<file path="src/rtl/arc4_pkg.sv">
// ARC4 shared definitions: widths, S-memory depth and the encrypt FSM states.
// Imported by encrypt and s_mem.
package arc4_pkg;

   localparam int KEY_W     = 24;
   localparam int ADDR_W    = 8;
   localparam int MEM_DEPTH = 256;

   typedef enum logic [3:0] {
      ST_IDLE,
      ST_INIT,
      ST_KSA_RI,
      ST_KSA_RJ,
      ST_KSA_WI,
      ST_KSA_WJ,
      ST_LEN_RD,
      ST_LEN_WR,
      ST_PRG_RI,
      ST_PRG_RJ,
      ST_PRG_WI,
      ST_PRG_WJ,
      ST_PRG_RP,
      ST_PRG_CT,
      ST_DONE
   } state_t;

endpackage

</file>
<file path="src/rtl/s_mem.sv">
// 256x8 single-port RAM holding the ARC4 S permutation.
// Ports: clk, addr, wrdata, wren; rddata is registered (1-cycle latency).
module s_mem
   import arc4_pkg::*;
(
   input  logic              clk,
   input  logic [ADDR_W-1:0] addr,
   input  logic [ADDR_W-1:0] wrdata,
   input  logic              wren,
   output logic [ADDR_W-1:0] rddata
);

   logic [ADDR_W-1:0] mem [MEM_DEPTH];

   always_ff @(posedge clk) begin
      if (wren)
         mem[addr] <= wrdata;
      rddata <= mem[addr];
   end

endmodule

</file>
<file path="src/rtl/encrypt.sv">
// ARC4 encryptor: reads a length-prefixed plaintext, writes ciphertext.
// Ports: clk, rst (sync, high), en/rdy start handshake, key, pt_* read, ct_* write.
module encrypt
   import arc4_pkg::*;
(
   input  logic              clk,
   input  logic              rst,
   input  logic              en,
   output logic              rdy,
   input  logic [KEY_W-1:0]  key,
   output logic [ADDR_W-1:0] pt_addr,
   input  logic [ADDR_W-1:0] pt_rddata,
   output logic [ADDR_W-1:0] ct_addr,
   output logic [ADDR_W-1:0] ct_wrdata,
   output logic              ct_wren
);

   state_t state, state_d;

   logic [KEY_W-1:0]  key_q;
   logic [ADDR_W-1:0] i, j, k, len, si, sj;
   logic [1:0]        km;

   logic [ADDR_W-1:0] s_addr, s_wdata, s_rd;
   logic              s_wren;
   logic [ADDR_W-1:0] kb, i_inc, j_ksa, j_prg;

   s_mem u_s_mem (
      .clk    (clk),
      .addr   (s_addr),
      .wrdata (s_wdata),
      .wren   (s_wren),
      .rddata (s_rd)
   );

   // key byte i mod 3, tracked by a wrapping 0..2 counter
   always_comb begin
      kb = key_q[7:0];
      unique case (km)
         2'd0:    kb = key_q[23:16];
         2'd1:    kb = key_q[15:8];
         default: kb = key_q[7:0];
      endcase
   end

   assign i_inc = i + 8'd1;
   assign j_ksa = j + s_rd + kb;
   assign j_prg = j + s_rd;

   always_ff @(posedge clk) begin
      if (rst)
         state <= ST_IDLE;
      else
         state <= state_d;
   end

   always_comb begin
      state_d   = state;
      rdy       = 1'b0;
      pt_addr   = '0;
      ct_addr   = '0;
      ct_wrdata = '0;
      ct_wren   = 1'b0;
      s_addr    = i;
      s_wdata   = i;
      s_wren    = 1'b0;
      unique case (state)
         ST_IDLE: begin
            rdy = 1'b1;
            if (en)
               state_d = ST_INIT;
         end
         ST_INIT: begin
            s_wren = 1'b1;
            if (i == 8'hff)
               state_d = ST_KSA_RI;
         end
         ST_KSA_RI: state_d = ST_KSA_RJ;
         ST_KSA_RJ: begin
            s_addr  = j_ksa;
            state_d = ST_KSA_WI;
         end
         ST_KSA_WI: begin
            s_wdata = s_rd;
            s_wren  = 1'b1;
            state_d = ST_KSA_WJ;
         end
         ST_KSA_WJ: begin
            s_addr  = j;
            s_wdata = si;
            s_wren  = 1'b1;
            state_d = (i == 8'hff) ? ST_LEN_RD : ST_KSA_RI;
         end
         ST_LEN_RD: state_d = ST_LEN_WR;
         ST_LEN_WR: begin
            ct_wren   = 1'b1;
            ct_wrdata = pt_rddata;
            state_d   = (pt_rddata == 8'd0) ? ST_DONE : ST_PRG_RI;
         end
         ST_PRG_RI: begin
            s_addr  = i_inc;
            pt_addr = k;
            state_d = ST_PRG_RJ;
         end
         ST_PRG_RJ: begin
            s_addr  = j_prg;
            pt_addr = k;
            state_d = ST_PRG_WI;
         end
         ST_PRG_WI: begin
            s_wdata = s_rd;
            s_wren  = 1'b1;
            pt_addr = k;
            state_d = ST_PRG_WJ;
         end
         ST_PRG_WJ: begin
            s_addr  = j;
            s_wdata = si;
            s_wren  = 1'b1;
            pt_addr = k;
            state_d = ST_PRG_RP;
         end
         // after the swap S[i]+S[j] equals the pre-swap sum
         ST_PRG_RP: begin
            s_addr  = si + sj;
            pt_addr = k;
            state_d = ST_PRG_CT;
         end
         ST_PRG_CT: begin
            pt_addr   = k;
            ct_wren   = 1'b1;
            ct_addr   = k;
            ct_wrdata = pt_rddata ^ s_rd;
            state_d   = (k == len) ? ST_DONE : ST_PRG_RI;
         end
         ST_DONE: state_d = ST_IDLE;
         default: state_d = ST_IDLE;
      endcase
   end

   always_ff @(posedge clk) begin
      if (rst) begin
         key_q <= '0;
         i     <= '0;
         j     <= '0;
         k     <= '0;
         len   <= '0;
         si    <= '0;
         sj    <= '0;
         km    <= '0;
      end else begin
         unique case (state)
            ST_IDLE: begin
               if (en) begin
                  key_q <= key;
                  i     <= '0;
                  j     <= '0;
                  km    <= '0;
               end
            end
            ST_INIT: i <= i_inc;
            ST_KSA_RJ: begin
               j  <= j_ksa;
               si <= s_rd;
            end
            ST_KSA_WJ: begin
               i  <= i_inc;
               km <= (km == 2'd2) ? 2'd0 : km + 2'd1;
               if (i == 8'hff)
                  j <= '0;
            end
            ST_LEN_WR: begin
               len <= pt_rddata;
               k   <= 8'd1;
            end
            ST_PRG_RI: i <= i_inc;
            ST_PRG_RJ: begin
               j  <= j_prg;
               si <= s_rd;
            end
            ST_PRG_WI: sj <= s_rd;
            ST_PRG_CT: k <= k + 8'd1;
            default: ;
         endcase
      end
   end

endmodule
</file>
<file path="config.mk">
export PLATFORM = ihp-sg13g2
export DESIGN_NAME = encrypt
export DESIGN_NICKNAME = d
export VERILOG_FILES = /design/src/rtl/arc4_pkg.sv /design/src/rtl/s_mem.sv /design/src/rtl/encrypt.sv
export SDC_FILE = /design/constraint.sdc
export NUM_CORES = 2
export LEC_CHECK = 0
export BUFFER_PORTS_ARGS = -buffer_cell sg13g2_buf_1
export CAP_MARGIN = 20
export CORE_MARGIN = 20
export CORE_UTILIZATION = 59
export CTS_CLUSTER_SIZE = 4
export DETAILED_ROUTE_END_ITERATION = 10
export GPL_ROUTABILITY_DRIVEN = 0
export GPL_TIMING_DRIVEN = 0
export PLACE_DENSITY = 0.79
export REMOVE_ABC_BUFFERS = 1
export SLEW_MARGIN = 0
export SYNTH_ARGS = -nofsm -noshare
export SYNTH_HDL_FRONTEND = slang
export SYNTH_SLANG_ARGS = --single-unit
export TNS_END_PERCENT = 20
</file>
<file path="constraint.sdc">
create_clock -name clk -period 2.8 [get_ports clk]
set_input_delay 0.56 -clock clk [delete_from_list [all_inputs] [get_ports clk]]
set_output_delay 0.56 -clock clk [all_outputs]
set_load 0.03 [all_outputs]
</file>
* Word-level counts from Yosys, hierarchy flattened
Memory sizes are Yosys's and may differ from the RTL's. A register that Yosys moved wholly into a read port is not among the register bits.
Cells that the tools add are included.
** Word-level totals
- Logic and storage cells :: 81
- Input bits :: 35
- RAM bits :: 2048
- Memories kept :: 1
- Register bits after elaboration :: 78
** Memories
- u_s_mem.mem :: depth 256, width 8, rd ports 1, clocked after Yosys merged registers in 1, wr ports 1, RTL line s_mem.sv:13 : logic [ADDR_W-1:0] mem [MEM_DEPTH];
** Cells by class
- Add/sub/neg operators :: 6
- Equal/unequal tests :: 20
- Muxes and demuxes :: 25
- Bitwise operators :: 1
- Reductions and logical operators :: 19
** Operators with widths (count)
- $pmux W8 S2 :: 5
- $pmux W4 S14 :: 1
- $pmux W8 S5 :: 1
- $mux W8 :: 4
- $pmux W8 S4 :: 1
- $add A8 B8 Y8 :: 3
- $eq A4 B4 Y1 const B :: 6
- $add A8 B1 Y8 const B :: 2
- $eq A4 B3 Y1 const B :: 4
- $mux W3 :: 3
- $eq A4 B2 Y1 const B :: 2
- $eq A8 B8 Y1 :: 1
- $eq A8 B8 Y1 const B :: 1
- $logic_not A8 Y1 :: 1
- $mux W4 :: 2
- $reduce_and A2 Y1 :: 4
- $reduce_or A2 Y1 :: 4
- $xor A8 B8 Y8 :: 1
- $ne A2 B2 Y1 const B :: 3
- $reduce_bool A2 Y1 :: 3
- $reduce_or A6 Y1 :: 1
- $mux W1 :: 5
- $reduce_or A5 Y1 :: 1
- $eq A4 B1 Y1 const B :: 1
- other kinds (10) :: 11

* Longest topological paths before layout
- Depth after elaboration :: 5
- Depth in mapped cells :: 25
- Mapped depth without buffers :: 12

* Hierarchy
A second synthesis with hierarchy kept.
** Unflattened totals
- Cells, all modules :: 6738
- Area total of the unflattened synthesis :: 188010.4 um2
** By module, submodules not included
- s_mem :: times used 1, area an instance 177943.2 um2, cells each 5980
- encrypt :: times used 1, area an instance 10067.3 um2, cells each 758

* Least setup slack after synthesis
OpenSTA, ideal clock, no wires.
- Path kind :: reg-to-reg
- From :: reg u_s_mem.rddata[0] (read register of u_s_mem.mem)
- To :: mem u_s_mem.mem[99][2]
- Stages on the path, launching flop included :: 26
- Required time :: 2682 ps
- Path buffers :: 13
- Path slack :: 213 ps
- Clock period less this slack :: 2587 ps
- Arrival :: 2469 ps
- Path through :: dfrbpq_1 > buf_8 > a22oi_1 > buf_4 > o21ai_1 > buf_8 > a21oi_1 > o21ai_1 > buf_4 > nand3_1 > buf_2 > a21o_1 > buf_4 > a21o_1 > buf_4 > a221oi_1 > buf_2 > nand3_1 > buf_4 > buf_16 > nor3_2 > buf_8 > buf_16 > nand2_2 > buf_8 > mux2_1
** On the way
- Cells in the longest elaborated chain, start to end :: 3
** Ends and longest elaborated chain
- start: declaration :: RTL line s_mem.sv:10 : output logic [ADDR_W-1:0] rddata
- $add A8 B8 Y8 * :: RTL line encrypt.sv:47, encrypt.sv:48
- $add A8 B8 Y8 :: RTL line encrypt.sv:47 : assign j_ksa = j + s_rd + kb;
- $pmux W8 S5 * :: RTL line encrypt.sv:67 : unique case (state)
- end: declaration :: RTL line s_mem.sv:13
Mark *: on every way between the ends. The rest lies on a longest branch, timed or not.

* Worst setup path after layout
- From :: reg km[0]
- To :: reg u_s_mem.rddata[5] (read register of u_s_mem.mem)
** On the way
- Cells in the longest elaborated chain, start to end :: 4
- Elaborated cells on any way between the ends :: 5
** Ends and longest elaborated chain
- start: declaration :: RTL line encrypt.sv:22 : logic [1:0] km;
- start signal: assignment :: RTL line encrypt.sv:168 : km <= (km == 2'd2) ? 2'd0 : km + 2'd1;
- $eq A2 B1 Y1 or $logic_not A2 Y1 (tied branches) :: RTL line encrypt.sv:39 : unique case (km)
- $pmux W8 S2 * :: RTL line encrypt.sv:39
- $add A8 B8 Y8 * :: RTL line encrypt.sv:47
- $pmux W8 S5 * :: RTL line encrypt.sv:67
Marked as above.
A chain may end at the register's enable or synchronous reset.

==> metrics.yaml <==
run_status:
  status: "finished, violations left"
  violations: "fanout limit, setup timing"
placed_design:
  dp_hpwl_um: 287000
  portBuffers: 60
routing:
  drt-metal2-wl_um: 252000
  wl_per_cell_um: 50.6
  vias: 74100
  ant_nets: 0
  dr.pass1.iters: 5
  totalWireLength_um: 514000
  routed_via_density: 7.30
  drc: 0
  wl_metal4_um: 55400
  wl_metal3_um: 204000
  first_iter_violations: 7097
  top_layer: "Metal5"
sta:
  layout_setup_ws_ps: -922
  fmax_mhz: 269
  hold_viol: 0
  drv_fanout: 2
  drv_slew: 0
  layout_min_cycle_time_ps: 3720
  rsz0062_at_grt: "yes"
  hold_slack_ps: 238
  period_share_pct: 133
  setup_viol: 2058
  slew_headroom_pct: 65.7
  tightest_slew_ps: 860
  skew_ps: 22.7
  setup-tns-final_ps: -1258180
floorplan:
  num_rows: 148
  die_x_um: 602
  chipHeight_um: 602
  die_area_mm2: 0.363
  coreArea_mm2: 0.314
  io_pins: 61
  initial_utilization_pct: 59.3
  num_tap_cells: 0
synthesis:
  synth_seq_cells: 2134
  synth_flop_cell: "dfrbpq_1"
  synthCells: 6869
  seq_area_frac_synth_pct: 56.0
  yosys_warnings: 1
  synth.distinct_cells: 39
  postSynthAreaPerCell_um2: 27.2
  syn-cell-area_mm2: 0.187
hold_path:
  hold_start: "key[12]"
  hp-class: "primary input to flop"
clock_tree:
  cts_buffers: 679
  clock_path_buffers: 4
  cts_tree: "built"
  holdBufCountCts: 0
  cts-root-buf: "buf_16"
  cts_sinks: 2134
  htreeDepth: 7
  insertion_delay_ps: 500
  clkTransAtPathRegs_ps: 20
worst_setup_path:
  r2r_end: "u_s_mem.rddata[5]$_DFF_P_"
  critPathMaxFanout: 6
  endpoint: "u_s_mem.rddata[5]$_DFF_P_"
  crit_arrival_ps: 4010
  path_class: "flop to flop"
  timing.rr.start: "km[0]$_SDFFE_PP0P_"
  worst-r2r-setup-slack_ps: -920
  critPathLaunch: "km[0]$_SDFFE_PP0P_"
  ff2ff_path_depth: 21
  cp-end-kind: "flop"
  worstPathRequired_ps: 3080
  worstSetupStartpointType: "flop"
global_routing:
  grt_first_pass_wirelength_um: 664000
  grt_overflow: 0
  antenna_found_initial: 3
  grt_max_degree: 17
  grt_pass1_vias: 72500
  track_usage_pct: 16.2
power_and_ir_drop:
  power_density_mw_per_mm2: 421
  p_leak_uw: 7.01
  ir_drop_mv: 11.6
finish:
  drive_above_1_share_pct: 16.9
  mostFrequentLayoutCell: "tiehi"
  layout_common_cells: "2,134 x tiehi, 2,130 x dfrbpq_1, 2,062 x mux2_1"
  fin_nets: 10100
  areaGrowthSynthToFinish_pct: 32.1
  final_core_util_pct: 78.4
run:
  maxCapViolations: 0
## where the power goes
part	switching, µW	internal [µW]
sequential	155	41700
clock	14700	40600
combinational	3490	3120
total	18400	85400
## stage by stage
| step | cells | setup slack (ps) | instance area, µm² | power (µW) |
|---|---|---|---|---|
| finish | 10100 | -922 | 247000 | 104000 |
| global route | 10100 | -996 | 247000 | 105000 |
| CTS | 10100 | -469 | 244000 | 102000 |
| detailed placement | 8907 | -3280 | 198000 | 47500 |
| global placement | 8166 | -63630 | 193000 | 55700 |
| floorplan | 8106 | -37960 | 192000 | 55100 |
## synthesized netlist by cell type (32+ instances only)
master | n | area, µm²
dfrbpq_1 | 2134 | 105000
mux2_1 | 2070 | 37600
mux4_1 | 653 | 24900
buf_1 | 371 | 2690
nand2_1 | 363 | 2630
buf_4 | 243 | 3530
buf_2 | 221 | 2000
nor2_1 | 115 | 835
a21oi_1 | 114 | 1030
and2_1 | 80 | 726
o21ai_1 | 64 | 581
buf_8 | 58 | 1370
a22oi_1 | 46 | 499
inv_1 | 45 | 245
xnor2_1 | 32 | 464
## worst max-delay path, cell delays in order, from the launching register on
cell,delay (ps)
dfrbpq_2,190
buf_8,80
mux2_1,150
mux2_2,150
buf_1,90
buf_1,80
nand3_1,140
a221oi_1,170
buf_2,110
o21ai_1,70
buf_2,100
a21o_1,130
a21o_2,160
a221oi_1,240
buf_1,150
nand3_1,310
buf_8,200
buf_16,100
buf_8,80
and4_1,80
a221oi_1,340
nand4_1,350
## how the worst min path moves through the flow
stage / depth (start not counted) / end / slack [ps]
after floorplan: 2 / key_q[3]$_SDFFE_PP0P_ / 270
after detailed placement: 2 / key_q[6]$_SDFFE_PP0P_ / 290
after global routing: 3 / key_q[12]$_SDFFE_PP0P_ / 90
after CTS: 3 / key_q[12]$_SDFFE_PP0P_ / 100
after global placement: 2 / key_q[18]$_SDFFE_PP0P_ / 290
final: 3 / key_q[12]$_SDFFE_PP0P_ / 240
## cell families after synthesis
family,Yosys count,synth area share (%)
buffers and inverters,942,5.35
DFF,2134,56.0
xor gates and xnor gates,45,0.350
AOI/OAI and AO/OA,271,1.48
other,1,0.00389
and+or+nand+nor,753,3.34
muxes,2723,33.5
## state kept, by name (all words and copies together) (netlist names)
name and flops:
k 8, len 8, sj 8, key_q 24
j 8, u_s_mem.mem 2048, state 4, u_s_mem.rddata 8
i 8, si 8, km 2
## metal layers
| metal | up-vias | global-route usage (%) |
|---|---|---|
| Metal5 | - | 0.119 |
| Metal1 | 31800 | - |
| Metal3 | 4912 | 24.5 |
| Metal4 | 166 | 2.39 |
| Metal2 | 37200 | 39.4 |
## area by class of cell
class / count / area (µm²)
sequential: 2134 / 105000
clock buffer: 785 / 35600
inverter: 46 / 263
clock inverter: 1 / 7.26
antenna: 3 / 16.3
tie: 2134 / 15500
fill: 9006 / 67900
timing repair buffer: 1248 / 17400
multi-input combinational: 3792 / 73200
## timing repair
action	in CTS	in global routing
setup buffers	393	71
hold endpoints to repair	0	0
endpoints found under the setup margin	2058	2062
pin swaps	181	60
resized for setup	1019	259
Note: power is estimated with default switching activity, not from simulation.
